`src/rtl/ahb_cmd_sequencer.sv`:
```
// ahb_cmd_sequencer: buffers AHB transaction descriptors and write words, then replays
// them onto the master's ext_*/start_trans/stop_trans request interface with fixed phasing.
// Ports: hclk/hresetn (sync, active-low); cmd_* descriptor stream (valid/ready);
// wd_* write-data stream (valid/ready); start_trans/stop_trans/ext_* master request;
// busy (work pending), cmd_err (descriptor dropped).
// Optional: define AHB_SEQ_STATS_EN to add txn_count (completed transactions, 16-bit wrap).
module ahb_cmd_sequencer #(
  parameter int ADDR_WIDTH  = 32,
  parameter int DATA_WIDTH  = 32,
  parameter int CMD_DEPTH   = 4,
  parameter int WDATA_DEPTH = 16
) (
  input  logic                  hclk,
  input  logic                  hresetn,
  input  logic                  cmd_valid,
  output logic                  cmd_ready,
  input  logic [ADDR_WIDTH-1:0] cmd_addr,
  input  logic                  cmd_write,
  input  logic [2:0]            cmd_burst,
  input  logic [2:0]            cmd_size,
  input  logic [4:0]            cmd_len,
  input  logic                  wd_valid,
  output logic                  wd_ready,
  input  logic [DATA_WIDTH-1:0] wd_data,
  output logic                  start_trans,
  output logic                  stop_trans,
  output logic [ADDR_WIDTH-1:0] ext_haddr,
  output logic                  ext_hwrite,
  output logic [2:0]            ext_hburst,
  output logic [2:0]            ext_hsize,
  output logic [DATA_WIDTH-1:0] ext_hwdata,
  output logic                  busy,
  output logic                  cmd_err
`ifdef AHB_SEQ_STATS_EN
  ,
  output logic [15:0]           txn_count
`endif
);
  localparam int CA = $clog2(CMD_DEPTH);
  localparam int WA = $clog2(WDATA_DEPTH);
  localparam int MAX_SIZE = $clog2(DATA_WIDTH / 8);
  localparam logic [2:0] S_IDLE = 3'd0;
  localparam logic [2:0] S_ADDR = 3'd1;
  localparam logic [2:0] S_DATA = 3'd2;
  localparam logic [2:0] S_STOP = 3'd3;
  localparam logic [2:0] S_GAP  = 3'd4;
  // Beat count and legality are resolved at push so the IDLE launch check is a plain compare.
  typedef struct packed {
    logic [ADDR_WIDTH-1:0] addr;
    logic                  write;
    logic [2:0]            burst;
    logic [2:0]            size;
    logic [4:0]            nb;
    logic                  bad;
  } cmd_t;
  cmd_t cmd_mem [CMD_DEPTH];
  cmd_t cmd_in, head;
  logic [CA-1:0] cmd_wp, cmd_rp;
  logic [CA:0] cmd_cnt, cmd_cnt_nxt;
  logic cmd_push, cmd_pop;
  logic [DATA_WIDTH-1:0] wd_mem [WDATA_DEPTH];
  logic [WA-1:0] wd_wp, wd_rp;
  logic [WA:0] wd_cnt;
  logic wd_push, wd_pop;
  logic [2:0] state, nxt;
  logic [4:0] nbeats, beat;
  logic launch, drop, last_beat;
  assign cmd_ready = cmd_cnt != (CA + 1)'(CMD_DEPTH);
  assign wd_ready = wd_cnt != (WA + 1)'(WDATA_DEPTH);
  assign cmd_push = cmd_valid && cmd_ready;
  assign wd_push = wd_valid && wd_ready;
  assign head = cmd_mem[cmd_rp];
  always_comb begin
    cmd_in.addr = cmd_addr;
    cmd_in.write = cmd_write;
    cmd_in.burst = cmd_burst;
    cmd_in.size = cmd_size;
    cmd_in.nb = cmd_burst == 3'd0 ? 5'd1 :
                cmd_burst == 3'd1 ? (cmd_len == 5'd0 ? 5'd1 : cmd_len > 5'd16 ? 5'd16 : cmd_len) :
                cmd_burst[2:1] == 2'b01 ? 5'd4 :
                cmd_burst[2:1] == 2'b10 ? 5'd8 : 5'd16;
    cmd_in.bad = int'(cmd_size) > MAX_SIZE;
    // Illegal heads are discarded without waiting for write data.
    drop = state == S_IDLE && cmd_cnt != '0 && head.bad;
    launch = state == S_IDLE && cmd_cnt != '0 && !head.bad &&
             (!head.write || int'(wd_cnt) >= int'(head.nb));
    cmd_pop = launch || drop;
    cmd_cnt_nxt = cmd_cnt + (CA + 1)'(cmd_push) - (CA + 1)'(cmd_pop);
    last_beat = beat == nbeats - 5'd1;
    // A word is fetched on the edge entering each DATA cycle, so beat i shows at ADDR+1+i.
    wd_pop = ext_hwrite && (state == S_ADDR || (state == S_DATA && !last_beat));
    nxt = state == S_IDLE ? (launch ? S_ADDR : S_IDLE) :
          state == S_ADDR ? S_DATA :
          state == S_DATA ? (last_beat ? S_STOP : S_DATA) :
          state == S_STOP ? S_GAP : S_IDLE;
  end
  always_ff @(posedge hclk) begin
    if (cmd_push) cmd_mem[cmd_wp] <= cmd_in;
    if (wd_push) wd_mem[wd_wp] <= wd_data;
  end
  always_ff @(posedge hclk) begin
    if (!hresetn) begin
      state <= S_IDLE;
      cmd_wp <= '0;
      cmd_rp <= '0;
      cmd_cnt <= '0;
      wd_wp <= '0;
      wd_rp <= '0;
      wd_cnt <= '0;
      nbeats <= '0;
      beat <= '0;
      start_trans <= 1'b0;
      stop_trans <= 1'b0;
      busy <= 1'b0;
      cmd_err <= 1'b0;
      ext_haddr <= '0;
      ext_hwrite <= 1'b0;
      ext_hburst <= '0;
      ext_hsize <= '0;
      ext_hwdata <= '0;
    end else begin
      state <= nxt;
      start_trans <= nxt == S_ADDR || nxt == S_DATA;
      stop_trans <= nxt == S_STOP;
      busy <= nxt != S_IDLE || cmd_cnt_nxt != '0;
      cmd_err <= drop;
      beat <= state == S_DATA ? beat + 5'd1 : 5'd0;
      cmd_cnt <= cmd_cnt_nxt;
      wd_cnt <= wd_cnt + (WA + 1)'(wd_push) - (WA + 1)'(wd_pop);
      if (cmd_push) cmd_wp <= cmd_wp + 1'b1;
      if (cmd_pop) cmd_rp <= cmd_rp + 1'b1;
      if (wd_push) wd_wp <= wd_wp + 1'b1;
      if (wd_pop) wd_rp <= wd_rp + 1'b1;
      if (wd_pop) ext_hwdata <= wd_mem[wd_rp];
      if (launch) begin
        ext_haddr <= head.addr;
        ext_hwrite <= head.write;
        ext_hburst <= head.burst;
        ext_hsize <= head.size;
        nbeats <= head.nb;
      end
    end
  end
`ifdef AHB_SEQ_STATS_EN
  always_ff @(posedge hclk) begin
    if (!hresetn) txn_count <= '0;
    else if (state == S_STOP) txn_count <= txn_count + 16'd1;
  end
`endif
endmodule

```
`config.mk`:
```
export PLATFORM = ihp-sg13g2
export DESIGN_NAME = ahb_cmd_sequencer
export DESIGN_NICKNAME = d
export VERILOG_FILES = /design/src/rtl/ahb_cmd_sequencer.sv
export SDC_FILE = /design/constraint.sdc
export NUM_CORES = 1
export LEC_CHECK = 0
export BUFFER_PORTS_ARGS = -buffer_cell sg13g2_buf_2
export CAP_MARGIN = 20
export CORE_UTILIZATION = 50
export DETAILED_ROUTE_END_ITERATION = 10
export HOLD_SLACK_MARGIN = 0.06
export PLACE_DENSITY = 0.69
export SLEW_MARGIN = 15
export SYNTH_ARGS = -nofsm -noshare
export SYNTH_HDL_FRONTEND = slang
export SYNTH_SLANG_ARGS = --single-unit
```
`constraint.sdc`:
```
create_clock -name hclk -period 3.2 [get_ports hclk]
set_clock_uncertainty 0.05 [all_clocks]
set_input_delay 0.64 -clock hclk [delete_from_list [all_inputs] [get_ports hclk]]
set_output_delay 0.64 -clock hclk [all_outputs]
set_load 0.01 [all_outputs]
```
Word-level counts from Yosys, hierarchy flattened
Memory sizes are Yosys's and may differ from the RTL's. A register that Yosys moved wholly into a read port is not among the register bits.
Cells that the tools add are included.
{"block": "totals", "regBits": 76, "ramBits": 692, "input_bits": 80, "output_inout_bits": 77, "wordCells": 86, "memories": 2}
{"block": "op_classes", "add_sub_neg": 10, "n_lt_le_gt_ge": 3, "eq_ne": 12, "n_mux": 18, "reduce_logical": 24}
{"name": "wd_mem", "words": 16, "word_bits": 32, "rd": 1, "rd_ports_with_merged_regs": 1, "wr": 1, "line_no": "61", "text": "logic [DATA_WIDTH-1:0] wd_mem [WDATA_DEPTH];"}
{"name": "cmd_mem", "words": 4, "word_bits": 45, "rd": 1, "rd_ports_with_merged_regs": 1, "wr": 1, "line_no": "56", "text": "cmd_t cmd_mem [CMD_DEPTH];"}
{"operator": "two-way mux 5 bit", "count": 6}
{"operator": "equality test 3 x 2 -> 1 bit, second input constant", "count": 4}
{"operator": "two-way mux 3 bit", "count": 4}
{"operator": "equality test 3 x 1 -> 1 bit, second input constant", "count": 3}
{"operator": "nonzero test 3 bit", "count": 3}
{"operator": "adder 4 x 1 -> 4 bit, second input constant", "count": 2}
{"operator": "logical AND 1 bit", "count": 8}
{"operator": "zero test 3 bit", "count": 2}
{"operator": "two-way mux 1 bit", "count": 6}
{"operator": "adder 5 x 1 -> 5 bit", "count": 1}
{"operator": "adder 5 x 1 -> 5 bit, second input constant", "count": 1}
{"operator": "equality test 5 bit", "count": 1}
{"operator": "greater-or-equal comparator 5 bit", "count": 1}
{"operator": "greater-than comparator 5 bit, second input constant", "count": 1}
{"operator": "zero test 5 bit", "count": 1}
{"operator": "logical OR 1 bit", "count": 5}
{"operator": "inequality test 5 bit, second input constant", "count": 1}
{"operator": "subtractor 5 x 1 -> 5 bit", "count": 1}
{"operator": "subtractor 5 x 1 -> 5 bit, second input constant", "count": 1}
{"operator": "adder 2 x 1 -> 2 bit, second input constant", "count": 2}
{"operator": "zero test 1 bit", "count": 4}
{"operator": "two-way mux 2 bit", "count": 2}
{"operator": "adder 3 x 1 -> 3 bit", "count": 1}
{"operator": "greater-than comparator 3 x 2 -> 1 bit, second input constant", "count": 1}
{"operator": "5 further kinds", "count": 5}

Logic depth before layout (Yosys ltp)
Gate-level depths: netlist of the first run.
{"block": "logic_depth", "ltp_word": 8, "ltp_mapped": 13, "ltp_nobuf": 8}

Least setup slack after synthesis of the first run
OpenSTA, ideal clock, no wires.
{"block": "synth_timing", "path_kind": "input -> register", "startpoint": "input port cmd_valid", "endpoint": "memory cmd_mem[0][25] in the netlist's numbering", "setup_time_ps": 122, "t_arrival_ps": 1635, "required_time_ps": 3028, "slack_ps": 1394, "cell_stages": 8, "n_path_buf": 3, "cell_sequence": "buf_1 inv_1 a21oi_1 nor2b_1 nor2b_1 buf_2 buf_2 mux2_1"}
{"block": "synth_via", "elab_chain_len": 3}
{"element": "start: declaration", "line_no": "15", "text": "input logic cmd_valid,"}
{"element": "logical AND 1 bit", "line_no": "70", "text": "assign cmd_push = cmd_valid && cmd_ready;"}
{"element": "two-way mux 1 bit", "line_no": "98", "text": "if (cmd_push) cmd_mem[cmd_wp] <= cmd_in;"}
{"element": "two-way mux 1 bit (implied by the code)", "line_no": "98"}
{"element": "end: declaration", "line_no": "56"}
No other way between the ends.

==> out/summary.txt, run 1 <==
OUTCOME
--------------------------------------------------------------------------------------
Run status                                                                complete, but fails checks
Violations in the final reports                                           fanout limit

POWER AND IR DROP
--------------------------------------------------------------------------------------
Leakage                                                                        3.90 uW
Maximum VDD drop                                                               8640 uV
Post-layout power                                                             30000 uW
Power density cells                                                        378 nW/um^2

FLOORPLAN
--------------------------------------------------------------------------------------
Core area                                                                  133000 um^2
Die span in x                                                                   401 um
Chip Height                                                                     401 um
Number of tapcells                                                                   0
Number of top-level pins                                                           157
Starting density of the core                                                     0.505
Row count                                                                           96
Die ar.                                                                    161000 um^2

SYNTH
--------------------------------------------------------------------------------------
Cell types occupying the most area after synthesis                        sg13g2_dfrbpq_1, sg13g2_mux2_1, sg13g2_mux4_1
Sequential fraction of the synthesis area                                        0.587
Leading post-synthesis cells by instance count                            sg13g2_dfrbpq_1, sg13g2_mux2_1, sg13g2_mux4_1
Mapped Cells                                                                      2451
Area share of the largest cell type after synthesis                              0.587
Count leader, synth                                                       sg13g2_dfrbpq_1
Number of distinct library cells after synthesis                                    37
Per-instance average area after synthesis                                    27.3 um^2
Count of synthesis-stage warnings from yosys                                         1
Area of the mapped netlist                                                  67000 um^2
Flip-flop cell with the highest count after synthesis                     sg13g2_dfrbpq_1
Yosys top cell by area                                                    sg13g2_dfrbpq_1
Post-synthesis register bit count                                                  802

FINISH
--------------------------------------------------------------------------------------
Register cell area after layout                                             39300 um^2
# diodes                                                                             0
Number of inserted filler cells in the final layout                               6170
Final design area excluding fillers                                         79400 um^2
Post-layout net count                                                             3626
Fraction of layout cells with a size suffix above 1                              0.110
Layout area overhead                                                             18.5%
Multi-input logic area                                                      24700 um^2

CTS
--------------------------------------------------------------------------------------
Clock network latency to the later pin of the worst-skew pair                   360 ps
Hold buffer count at CTS                                                             0
H-tree lvl count                                                                     4
Clock slew at the register clock pins of the worst setup and hold paths          20 ps
Number of clock buffers inserted by TritonCTS                                      118
Resized cells post-CTS                                                               0
Clock tree sinks                                                                   802
CTS tree                                                                         built
Number of buffers on the longest clock path                                          3
Root buf cell                                                             sg13g2_buf_16
Post-CTS setup-driven buffer insertion count                                         0

SETUP PATH
--------------------------------------------------------------------------------------
Maximum fanout along the worst path                                                  8
Data required, critical path                                                   3370 ps
Path type of the worst setup path                                         flop to flop
Endpoint arrival time on the critical path                                     2750 ps
Kind of start point of the critical path                                          flop
Endpoint type of the worst setup path                                             flop

PLACEMENT
--------------------------------------------------------------------------------------
I/O Buffers                                                                        156
Post-placement worst setup slack                                                654 ps
Area of placed instances                                                    73500 um^2
HPWL after detailed placement                                                 88300 um
Final estimated routing congestion in global placement                           0.461

GLOBAL ROUTE
--------------------------------------------------------------------------------------
Maximum number of pins on one net before global-route repair                        17
First-pass GRT wire length                                                   180000 um
GR Overflow Total                                                                    0
Initial antenna violation count                                                      0
Overall Global Routing Usage                                                    0.0951
Vias in the first global route                                                   23513

STA
--------------------------------------------------------------------------------------
Setup_tns                                                                         0 ps
Minimum clock period                                                           2570 ps
RSZ-0062 raised after global routing                                             false
Final count of negative-setup-slack endpoints                                        0
Final Hold Viols                                                                     0
Slew Limit Fails                                                                     0
Max Clock Freq                                                               0.389 GHz
Worst hold slack                                                                238 ps
Max-fanout violation count                                                           1
Worst Setup Slack, final                                                        629 ps
Transition time of the tightest slew-check pin                                  783 ps
Period Utilization, post-route                                                   0.803
Relative slew margins                                                            0.688

ROUTING
--------------------------------------------------------------------------------------
Wire length per cell after detailed routing                                    33.2 um
Wire length after detailed routing                                           118000 um
Vias per cell                                                                     5.99
Residual DRC                                                                         0
TritonRoute pass-1 iters                                                             5
Via total after detailed routing                                                 21292
Number of nets with antenna violations after routing                                 0
Starting DRC count in detailed routing                                             798

FLOW RUN
--------------------------------------------------------------------------------------
Max-Cap Viols                                                                        0

MIN PATH
--------------------------------------------------------------------------------------
Class of the tightest hold or removal check                               flop to flop
Hold path start                                                           cmd_mem[0][2]$_DFFE_PP_

==> cell usage in the layout (no fill, tap or decap), types with 51 or more instances in the layout <==
| cell type | instances |
|---|---|
| sg13g2_a21oi_1 | 51 |
| sg13g2_buf_1 | 273 |
| sg13g2_buf_16 | 130 |
| sg13g2_buf_2 | 171 |
| sg13g2_dfrbpq_1 | 802 |
| sg13g2_mux2_1 | 679 |
| sg13g2_mux4_1 | 205 |
| sg13g2_nand2_1 | 113 |
| sg13g2_o21ai_1 | 73 |
| sg13g2_tiehi | 802 |
==> kinds of logic after synthesis <==
family	synth area share
xor gates and xnor gates	0.00477
other	0.000108
and+or+nand+nor	0.0360
muxes	0.301
buffers and inverters	0.0442
AOI/OAI and AO/OA	0.0277
DFF	0.587
==> final timing paths <==
path                                     end  slack, ps  cells past startpoint
setup / recovery  ext_haddr[18]$_SDFFE_PN0P_        630                     11
hold / removal       cmd_mem[0][2]$_DFFE_PP_        240                      2
setup reg to reg  ext_haddr[18]$_SDFFE_PN0P_        630                     11
hold reg to reg      cmd_mem[0][2]$_DFFE_PP_        240                      2
==> metal layers <==
| layer | vias to the layer above | GRT usage | wire (um) |
|---|---|---|---|
| Metal2 | 9891 | 0.233 | 64200 |
| Metal4 | 5 | 0.00117 | 1600 |
| Metal5 | - | 0 | 39 |
| Metal3 | 259 | 0.153 | 52300 |
| Metal1 | 11137 | - | - |
==> report_power, final <==
part / switching (uW) / internal (uW)
Sequential: 689 / 16200
Clock: 2970 / 5890
Combinational: 1920 / 2370
Total: 5590 / 24400
==> metrics by stage <==
stage | utilization | instances
6_report | 0.599 | 3556
5_1_grt | 0.599 | 3556
4_1_cts | 0.599 | 3556
3_5_place_dp | 0.554 | 3426
3_3_place_gp | 0.554 | 3426
2_1_floorplan | - | 3252
==> worst max-delay path: stages, from the launching register on <==
cell and delay [ps]:
sg13g2_dfrbpq_1 320, sg13g2_buf_2 270, sg13g2_mux4_1 310, sg13g2_a22oi_1 100, sg13g2_nor3_1 70, sg13g2_nor4_2 240, sg13g2_nor2_1 210, sg13g2_buf_1 220
sg13g2_buf_1 200, sg13g2_buf_1 190, sg13g2_o21ai_1 170, sg13g2_a21oi_2 90
==> state kept, by name, indices dropped and copies added, names as in the netlist, 2 cells and up, named ones only <==
register and cells:
beat 5, cmd_cnt 3, cmd_mem 180, cmd_rp 2
cmd_wp 2, ext_haddr 32, ext_hburst 3, ext_hsize 3
ext_hwdata 32, nbeats 5, state 3, wd_cnt 5
wd_mem 512, wd_rp 4, wd_wp 4
==> cell type report <==
cell class / count / area share
Sequential cell: 802 / 0.495
Multi-Input combinational cell: 1359 / 0.311
Clock buffer: 130 / 0.0743
Tie cell: 802 / 0.0733
Timing Repair Buffer: 447 / 0.0450
Inverter: 16 / 0.00110
No activity file was read; power rests on OpenSTA's default activity.
==> run 2, diff against run 1 <==
==> constraint.sdc (replaced) <==
create_clock -name hclk -period 2.51 [get_ports hclk]
set_clock_uncertainty 0.05 [all_clocks]
set_input_delay 0.502 -clock hclk [delete_from_list [all_inputs] [get_ports hclk]]
set_output_delay 0.502 -clock hclk [all_outputs]
set_load 0.01 [all_outputs]
==> out/summary.txt, run 2 (same netlist as run 1, synthesis figures left out) <==
FINISH
--------------------------------------------------------------------------------------
Largest register FFs                                                               512   unchanged
Biggest registers after layout                                            wd_mem (512), cmd_mem (180)
Fraction of layout cells with a size suffix above 1                              0.123   +0.0134
Leading cell types in the layout, fill and taps excluded                  sg13g2_dfrbpq_1, sg13g2_tiehi, sg13g2_mux2_1, sg13g2_buf_1, sg13g2_mux4_1
# diodes                                                                             0   unchanged
Register with the most flip-flops                                               wd_mem
Final core utilization                                                           0.602   +0.00357
Post-layout net count                                                             3653   +0.74%
Layout area overhead                                                             19.2%
Number of inserted filler cells in the final layout                               6196   +0.42%

CTS
--------------------------------------------------------------------------------------
Post-CTS setup-driven buffer insertion count                                         0   unchanged
Clock network latency to the later pin of the worst-skew pair                   360 ps   about the same
Number of clock buffers inserted by TritonCTS                                      118   unchanged
Clock tree sinks                                                                   802   unchanged
Root buf cell                                                             sg13g2_buf_16
H-tree lvl count                                                                     4   unchanged
Hold buffer count at CTS                                                             0   unchanged
Clock slew at the register clock pins of the worst setup and hold paths          30 ps   about the same
Number of buffers on the longest clock path                                          3   unchanged
CTS tree                                                                         built
Resized cells post-CTS                                                               0   unchanged

OUTCOME
--------------------------------------------------------------------------------------
Violations in the final reports                                           fanout limit
Run status                                                                complete, but fails checks

ROUTING
--------------------------------------------------------------------------------------
Via total after detailed routing                                                 21271   -0.099%
DRT Metal2 WL                                                                 65600 um   +2.1%
Starting DRC count in detailed routing                                             920   +15%
Wire length per cell after detailed routing                                    33.2 um   -0.24%
TritonRoute pass-1 iters                                                             5   unchanged
Number of nets with antenna violations after routing                                 0   unchanged
Metal4 wirelength from detailed routing                                        1100 um   -31%
Vias per cell                                                                     5.94   -0.85%
Metal3 WL post-DR                                                             52100 um   -0.43%
Wire length after detailed routing                                           119000 um   +0.52%
Residual DRC                                                                         0   unchanged

POWER AND IR DROP
--------------------------------------------------------------------------------------
Switching share of power                                                         0.185   -0.000887
Internal Pwr Total                                                            31200 uW   +28%
Combinational fraction of design power                                           0.144   about the same
Sequential cell fraction of total power                                          0.561   about the same
Net Sw Power                                                                   7090 uW   +27%
Maximum VDD drop                                                               6640 uV   -23%
Leakage                                                                        3.87 uW   -0.61%
Clock share of power                                                             0.295   about the same
Power density cells                                                        479 nW/um^2   +27%

FLOORPLAN
--------------------------------------------------------------------------------------
Number of tapcells                                                                   0   unchanged
Die ar.                                                                    161000 um^2   unchanged
Row count                                                                           96   unchanged
Core area                                                                  133000 um^2   unchanged
Starting density of the core                                                     0.505   unchanged
Die span in x                                                                   401 um   unchanged
Number of top-level pins                                                           157   unchanged
Chip Height                                                                     401 um   unchanged

STA
--------------------------------------------------------------------------------------
Final Hold Viols                                                                     0   unchanged
Max-fanout violation count                                                           1   unchanged
Period Utilization, post-route                                                   0.902   +0.0984
RSZ-0062 raised after global routing                                             false
Minimum clock period                                                           2260 ps   -307 ps
Relative slew margins                                                            0.741   +0.0529
Transition time of the tightest slew-check pin                                  650 ps   -133 ps
Max Clock Freq                                                               0.442 GHz   +14%
Slew Limit Fails                                                                     0   unchanged
Setup_tns                                                                         0 ps   unchanged
Final count of negative-setup-slack endpoints                                        0   unchanged

SETUP PATH
--------------------------------------------------------------------------------------
Family with the most delay on the worst path                              buffers and inverters
CP bufs+invs                                                                         6   +2
Cell type of the slowest stage on the worst timing path                   sg13g2_mux4_1
Kind of start point of the critical path                                          flop
Series of cell instances along the critical path                          buf_2 -> buf_1 -> buf_1 -> mux4_1 -> buf_1 -> nor2_2 -> buf_4 -> buf_1 -> nand2_2 -> a21oi_2
Highest cell delay on the worst timing path                                     360 ps   +40 ps
Endpoint type of the worst setup path                                             flop
Maximum fanout along the worst path                                                  8   unchanged
CP most frequent cell                                                     sg13g2_buf_1
Endpoint arrival time on the critical path                                     2440 ps   -310 ps
Path type of the worst setup path                                         flop to flop
Data required, critical path                                                   2680 ps   -690 ps

MIN PATH
--------------------------------------------------------------------------------------
Class of the tightest hold or removal check                               flop to flop

GLOBAL ROUTE
--------------------------------------------------------------------------------------
Maximum number of pins on one net before global-route repair                        17   unchanged
Metal2 global-route usage                                                        0.236   +0.00291
GR Overflow Total                                                                    0   unchanged
Overall Global Routing Usage                                                    0.0952   +0.000128
Vias in the first global route                                                   23427   -0.37%
Metal4 usage                                                                  0.000364   -0.000807
Busiest layer in global routing                                                 Metal2
Initial antenna violation count                                                      0   unchanged
First-pass GRT wire length                                                   179000 um   -0.32%
Metal3 Use GR                                                                    0.152   -0.00123

FLOW RUN
--------------------------------------------------------------------------------------
Max-Cap Viols                                                                        0   unchanged

PLACEMENT
--------------------------------------------------------------------------------------
Final estimated routing congestion in global placement                           0.464   +0.50%
I/O Buffers                                                                        156   unchanged
HPWL after detailed placement                                                 88500 um   +0.24%

==> run 2: changes by cell type in the layout (fill, tap and decap cells not counted) <==
cell / change
sg13g2_buf_1: -24
sg13g2_buf_2: +32
sg13g2_buf_4: +10
sg13g2_buf_8: +9
==> run 2: worst min-delay path, delay by kind of cell (launching register included) <==
kind             cells  cell delay, ps
AO/OA/AOI/OAI        1              40
AND/OR/NAND/NOR      1              40
flip-flops           1             180
==> run 2: power groups by stage <==
| stage | logic, uW | registers, uW | clock network (uW) |
|---|---|---|---|
| floorplan | 4610 | 21300 | 0 |
| global placement | 5380 | 21500 | 0 |
| detailed placement | 5490 | 21600 | 0 |
| CTS | 5530 | 21500 | 11400 |
| global route | 5970 | 21700 | 11800 |
| finish | 5500 | 21500 | 11300 |
==> run 2: path summary, 6_finish.rpt <==
| path | cells past startpoint | slack, ps | endpoint | from |
|---|---|---|---|---|
| worst max-delay path | 10 | 250 | ext_haddr[2]$_SDFFE_PN0P_ | flop |
| worst min-delay path | 2 | 230 | cmd_mem[0][0]$_DFFE_PP_ | cmd_mem[0][0]$_DFFE_PP_ |
| worst min register to register | 2 | 230 | cmd_mem[0][0]$_DFFE_PP_ | cmd_mem[0][0]$_DFFE_PP_ |
| worst max register to register | 10 | 250 | ext_haddr[2]$_SDFFE_PN0P_ | flop |
==> run 2: final cells by class <==
class,count,area [um^2],share of cell area
Sequential cell,802,39300,0.492
Multi-Input combinational cell,1359,24700,0.310
Clock buffer,130,5900,0.0738
Tie cell,802,5820,0.0729
Timing Repair Buffer,474,4050,0.0507
Inverter,16,87.1,0.00109
==> run 2: metrics by stage <==
step | hold WS [ps] | std cells | setup WS, ps | cell area, um^2 | power [uW]
after floorplan | 212 | 3252 | 842 | 72800 | 25900
after global placement | 225 | 3453 | 316 | 74000 | 26900
after detailed placement | 227 | 3453 | 243 | 74000 | 27100
after CTS | 224 | 3583 | 239 | 79900 | 38400
after global routing | 210 | 3583 | 107 | 79900 | 39500
final | 233 | 3583 | 246 | 79900 | 38300
==> run 2: per-layer routing <==
metal | part of all wire | vias to the layer above
Metal1 | - | 11177
Metal2 | 0.55 | 9881
Metal3 | 0.44 | 211
Metal4 | 0.0093 | 2
Metal5 | 0.000067 | -
==> run 3, diff against run 2 <==
--- a/config.mk
+++ b/config.mk
@@ -8,6 +8,8 @@
 export BUFFER_PORTS_ARGS = -buffer_cell sg13g2_buf_2
 export CAP_MARGIN = 20
 export CORE_UTILIZATION = 50
+export CTS_BUF_LIST = sg13g2_buf_4 sg13g2_buf_8
+export CTS_CLUSTER_SIZE = 8
 export DETAILED_ROUTE_END_ITERATION = 10
 export HOLD_SLACK_MARGIN = 0.06
 export PLACE_DENSITY = 0.69
==> out/summary.txt, run 3 (same netlist as run 1, synthesis figures left out) <==
OUTCOME
--------------------------------------------------------------------------------------
Run status                                                                complete, but fails checks
Violations in the final reports                                           fanout limit

SETUP PATH
--------------------------------------------------------------------------------------
Kind of start point of the critical path                                          flop
Maximum fanout along the worst path                                                  8   unchanged
Path type of the worst setup path                                         flop to flop
Endpoint arrival time on the critical path                                     2510 ps   +70 ps
Data required, critical path                                                   2740 ps   +60 ps
Endpoint type of the worst setup path                                             flop

PLACEMENT
--------------------------------------------------------------------------------------
HPWL after detailed placement                                                 88500 um   unchanged
Final estimated routing congestion in global placement                           0.464   unchanged
I/O Buffers                                                                        156   unchanged
Area of placed instances                                                    74000 um^2   unchanged

FLOORPLAN
--------------------------------------------------------------------------------------
Core area                                                                  133000 um^2   unchanged
Die ar.                                                                    161000 um^2   unchanged
Starting density of the core                                                     0.505   unchanged
Number of top-level pins                                                           157   unchanged
Die span in x                                                                   401 um   unchanged
Number of tapcells                                                                   0   unchanged
Row count                                                                           96   unchanged
Chip Height                                                                     401 um   unchanged

FINISH
--------------------------------------------------------------------------------------
Layout area overhead                                                             15.0%
Register with the most flip-flops                                               wd_mem
Largest register FFs                                                               512   unchanged
# diodes                                                                             0   unchanged
Leading cell types in the layout, fill and taps excluded                  sg13g2_dfrbpq_1, sg13g2_tiehi, sg13g2_mux2_1, sg13g2_buf_1, sg13g2_mux4_1
Final design area excluding fillers                                         77000 um^2   -3.6%
Post-layout net count                                                             3653   unchanged
Biggest registers after layout                                            wd_mem (512), cmd_mem (180)
Fraction of layout cells with a size suffix above 1                              0.123   +0.000245

POWER AND IR DROP
--------------------------------------------------------------------------------------
Maximum VDD drop                                                              10300 uV   +55%
Power density cells                                                        440 nW/um^2   -8.2%
Leakage                                                                        3.95 uW   +2.0%

GLOBAL ROUTE
--------------------------------------------------------------------------------------
Overall Global Routing Usage                                                    0.0949   -0.000303
Initial antenna violation count                                                      0   unchanged
Maximum number of pins on one net before global-route repair                        17   unchanged
First-pass GRT wire length                                                   179000 um   -0.29%
GR Overflow Total                                                                    0   unchanged
Vias in the first global route                                                   23384   -0.18%

MIN PATH
--------------------------------------------------------------------------------------
Class of the tightest hold or removal check                               flop to flop

ROUTING
--------------------------------------------------------------------------------------
Starting DRC count in detailed routing                                             948   +3.0%
Residual DRC                                                                         0   unchanged
Wire length per cell after detailed routing                                    33.1 um   -0.13%
Number of nets with antenna violations after routing                                 0   unchanged
TritonRoute pass-1 iters                                                             5   unchanged
Wire length after detailed routing                                           119000 um   about the same
Via total after detailed routing                                                 21262   -0.042%
Vias per cell                                                                     5.93   about the same

STA
--------------------------------------------------------------------------------------
RSZ-0062 raised after global routing                                             false
Final Hold Viols                                                                     0   unchanged
Max-fanout violation count                                                           1   unchanged
Final count of negative-setup-slack endpoints                                        0   unchanged
Relative slew margins                                                            0.736   -0.00492
Period Utilization, post-route                                                   0.910   +0.00779
Max Clock Freq                                                               0.438 GHz   -0.86%
Slew Limit Fails                                                                     0   unchanged
Transition time of the tightest slew-check pin                                  662 ps   +12.3 ps
Minimum clock period                                                           2280 ps   +19.6 ps
Setup_tns                                                                         0 ps   unchanged

CTS
--------------------------------------------------------------------------------------
H-tree lvl count                                                                     4   unchanged
Hold buffer count at CTS                                                             0   unchanged
Number of clock buffers inserted by TritonCTS                                      118   unchanged
Root buf cell                                                             sg13g2_buf_8
CTS tree                                                                         built
Clock network latency to the later pin of the worst-skew pair                   410 ps   +50 ps
Resized cells post-CTS                                                               0   unchanged
Clock tree sinks                                                                   802   unchanged
Post-CTS setup-driven buffer insertion count                                         0   unchanged
Number of buffers on the longest clock path                                          3   unchanged
Clock slew at the register clock pins of the worst setup and hold paths          40 ps   about the same

FLOW RUN
--------------------------------------------------------------------------------------
Max-Cap Viols                                                                        0   unchanged

-- run 3: cell types whose count changed in the layout (fill, tap and decap cells not counted), sizes merged --
cell  change
inv       +2
buf       -1
-- run 3: layout make-up --
| cell class | instances | area (um^2) |
|---|---|---|
| fillers | 6459 | 55500 |
| flip-flops and latches | 802 | 39300 |
| multi-input cells | 1359 | 24700 |
| tie cells | 802 | 5820 |
| repair buffers | 474 | 4050 |
| clock buffers | 129 | 3040 |
| inverters | 16 | 87.1 |
| clock inverters | 2 | 18.1 |
-- run 3: path summary, 6_finish.rpt --
kind / start / end / slack [ps] / cells after the start
max reg2reg: flop / ext_haddr[5]$_SDFFE_PN0P_ / 230 / 10
min: cmd_mem[0][0]$_DFFE_PP_ / cmd_mem[0][0]$_DFFE_PP_ / 230 / 2
min reg2reg: cmd_mem[0][0]$_DFFE_PP_ / cmd_mem[0][0]$_DFFE_PP_ / 230 / 2
max: flop / ext_haddr[5]$_SDFFE_PN0P_ / 230 / 10
-- run 3: through the flow --
| step | instances | utilization | setup WS, ps | hold slack, ps | power [uW] |
|---|---|---|---|---|---|
| after CTS | 3584 | 0.581 | 241 | 193 | 34000 |
| final | 3584 | 0.581 | 227 | 235 | 33900 |
| after floorplan | 3252 | - | 842 | 212 | 25900 |
| after global routing | 3584 | 0.581 | 132 | 161 | 35100 |
| after global placement | 3453 | 0.558 | 316 | 225 | 26900 |
| after detailed placement | 3453 | 0.558 | 243 | 227 | 27100 |
-- run 3: report_power, final --
part | internal (uW) | switching, uW
sequential | 20600 | 892
combinational | 3080 | 2420
clock | 3780 | 3170
total | 27400 | 6480
-- run 3: layer usage --
layer	track usage	share of wire	wire length, um
Metal4	0.000312	0.010	1240
Metal5	0	0	0
Metal3	0.154	0.44	52400
Metal2	0.232	0.55	65000
-- run 3: critical path, stage by stage, from the launching register on --
cell and delay, ps:
sg13g2_dfrbpq_1 190, sg13g2_buf_2 190, sg13g2_buf_1 150, sg13g2_buf_1 350
sg13g2_mux4_1 360, sg13g2_buf_1 160, sg13g2_nor2_2 160, sg13g2_buf_4 170
sg13g2_buf_1 220, sg13g2_nand2_2 100, sg13g2_a21oi_2 70
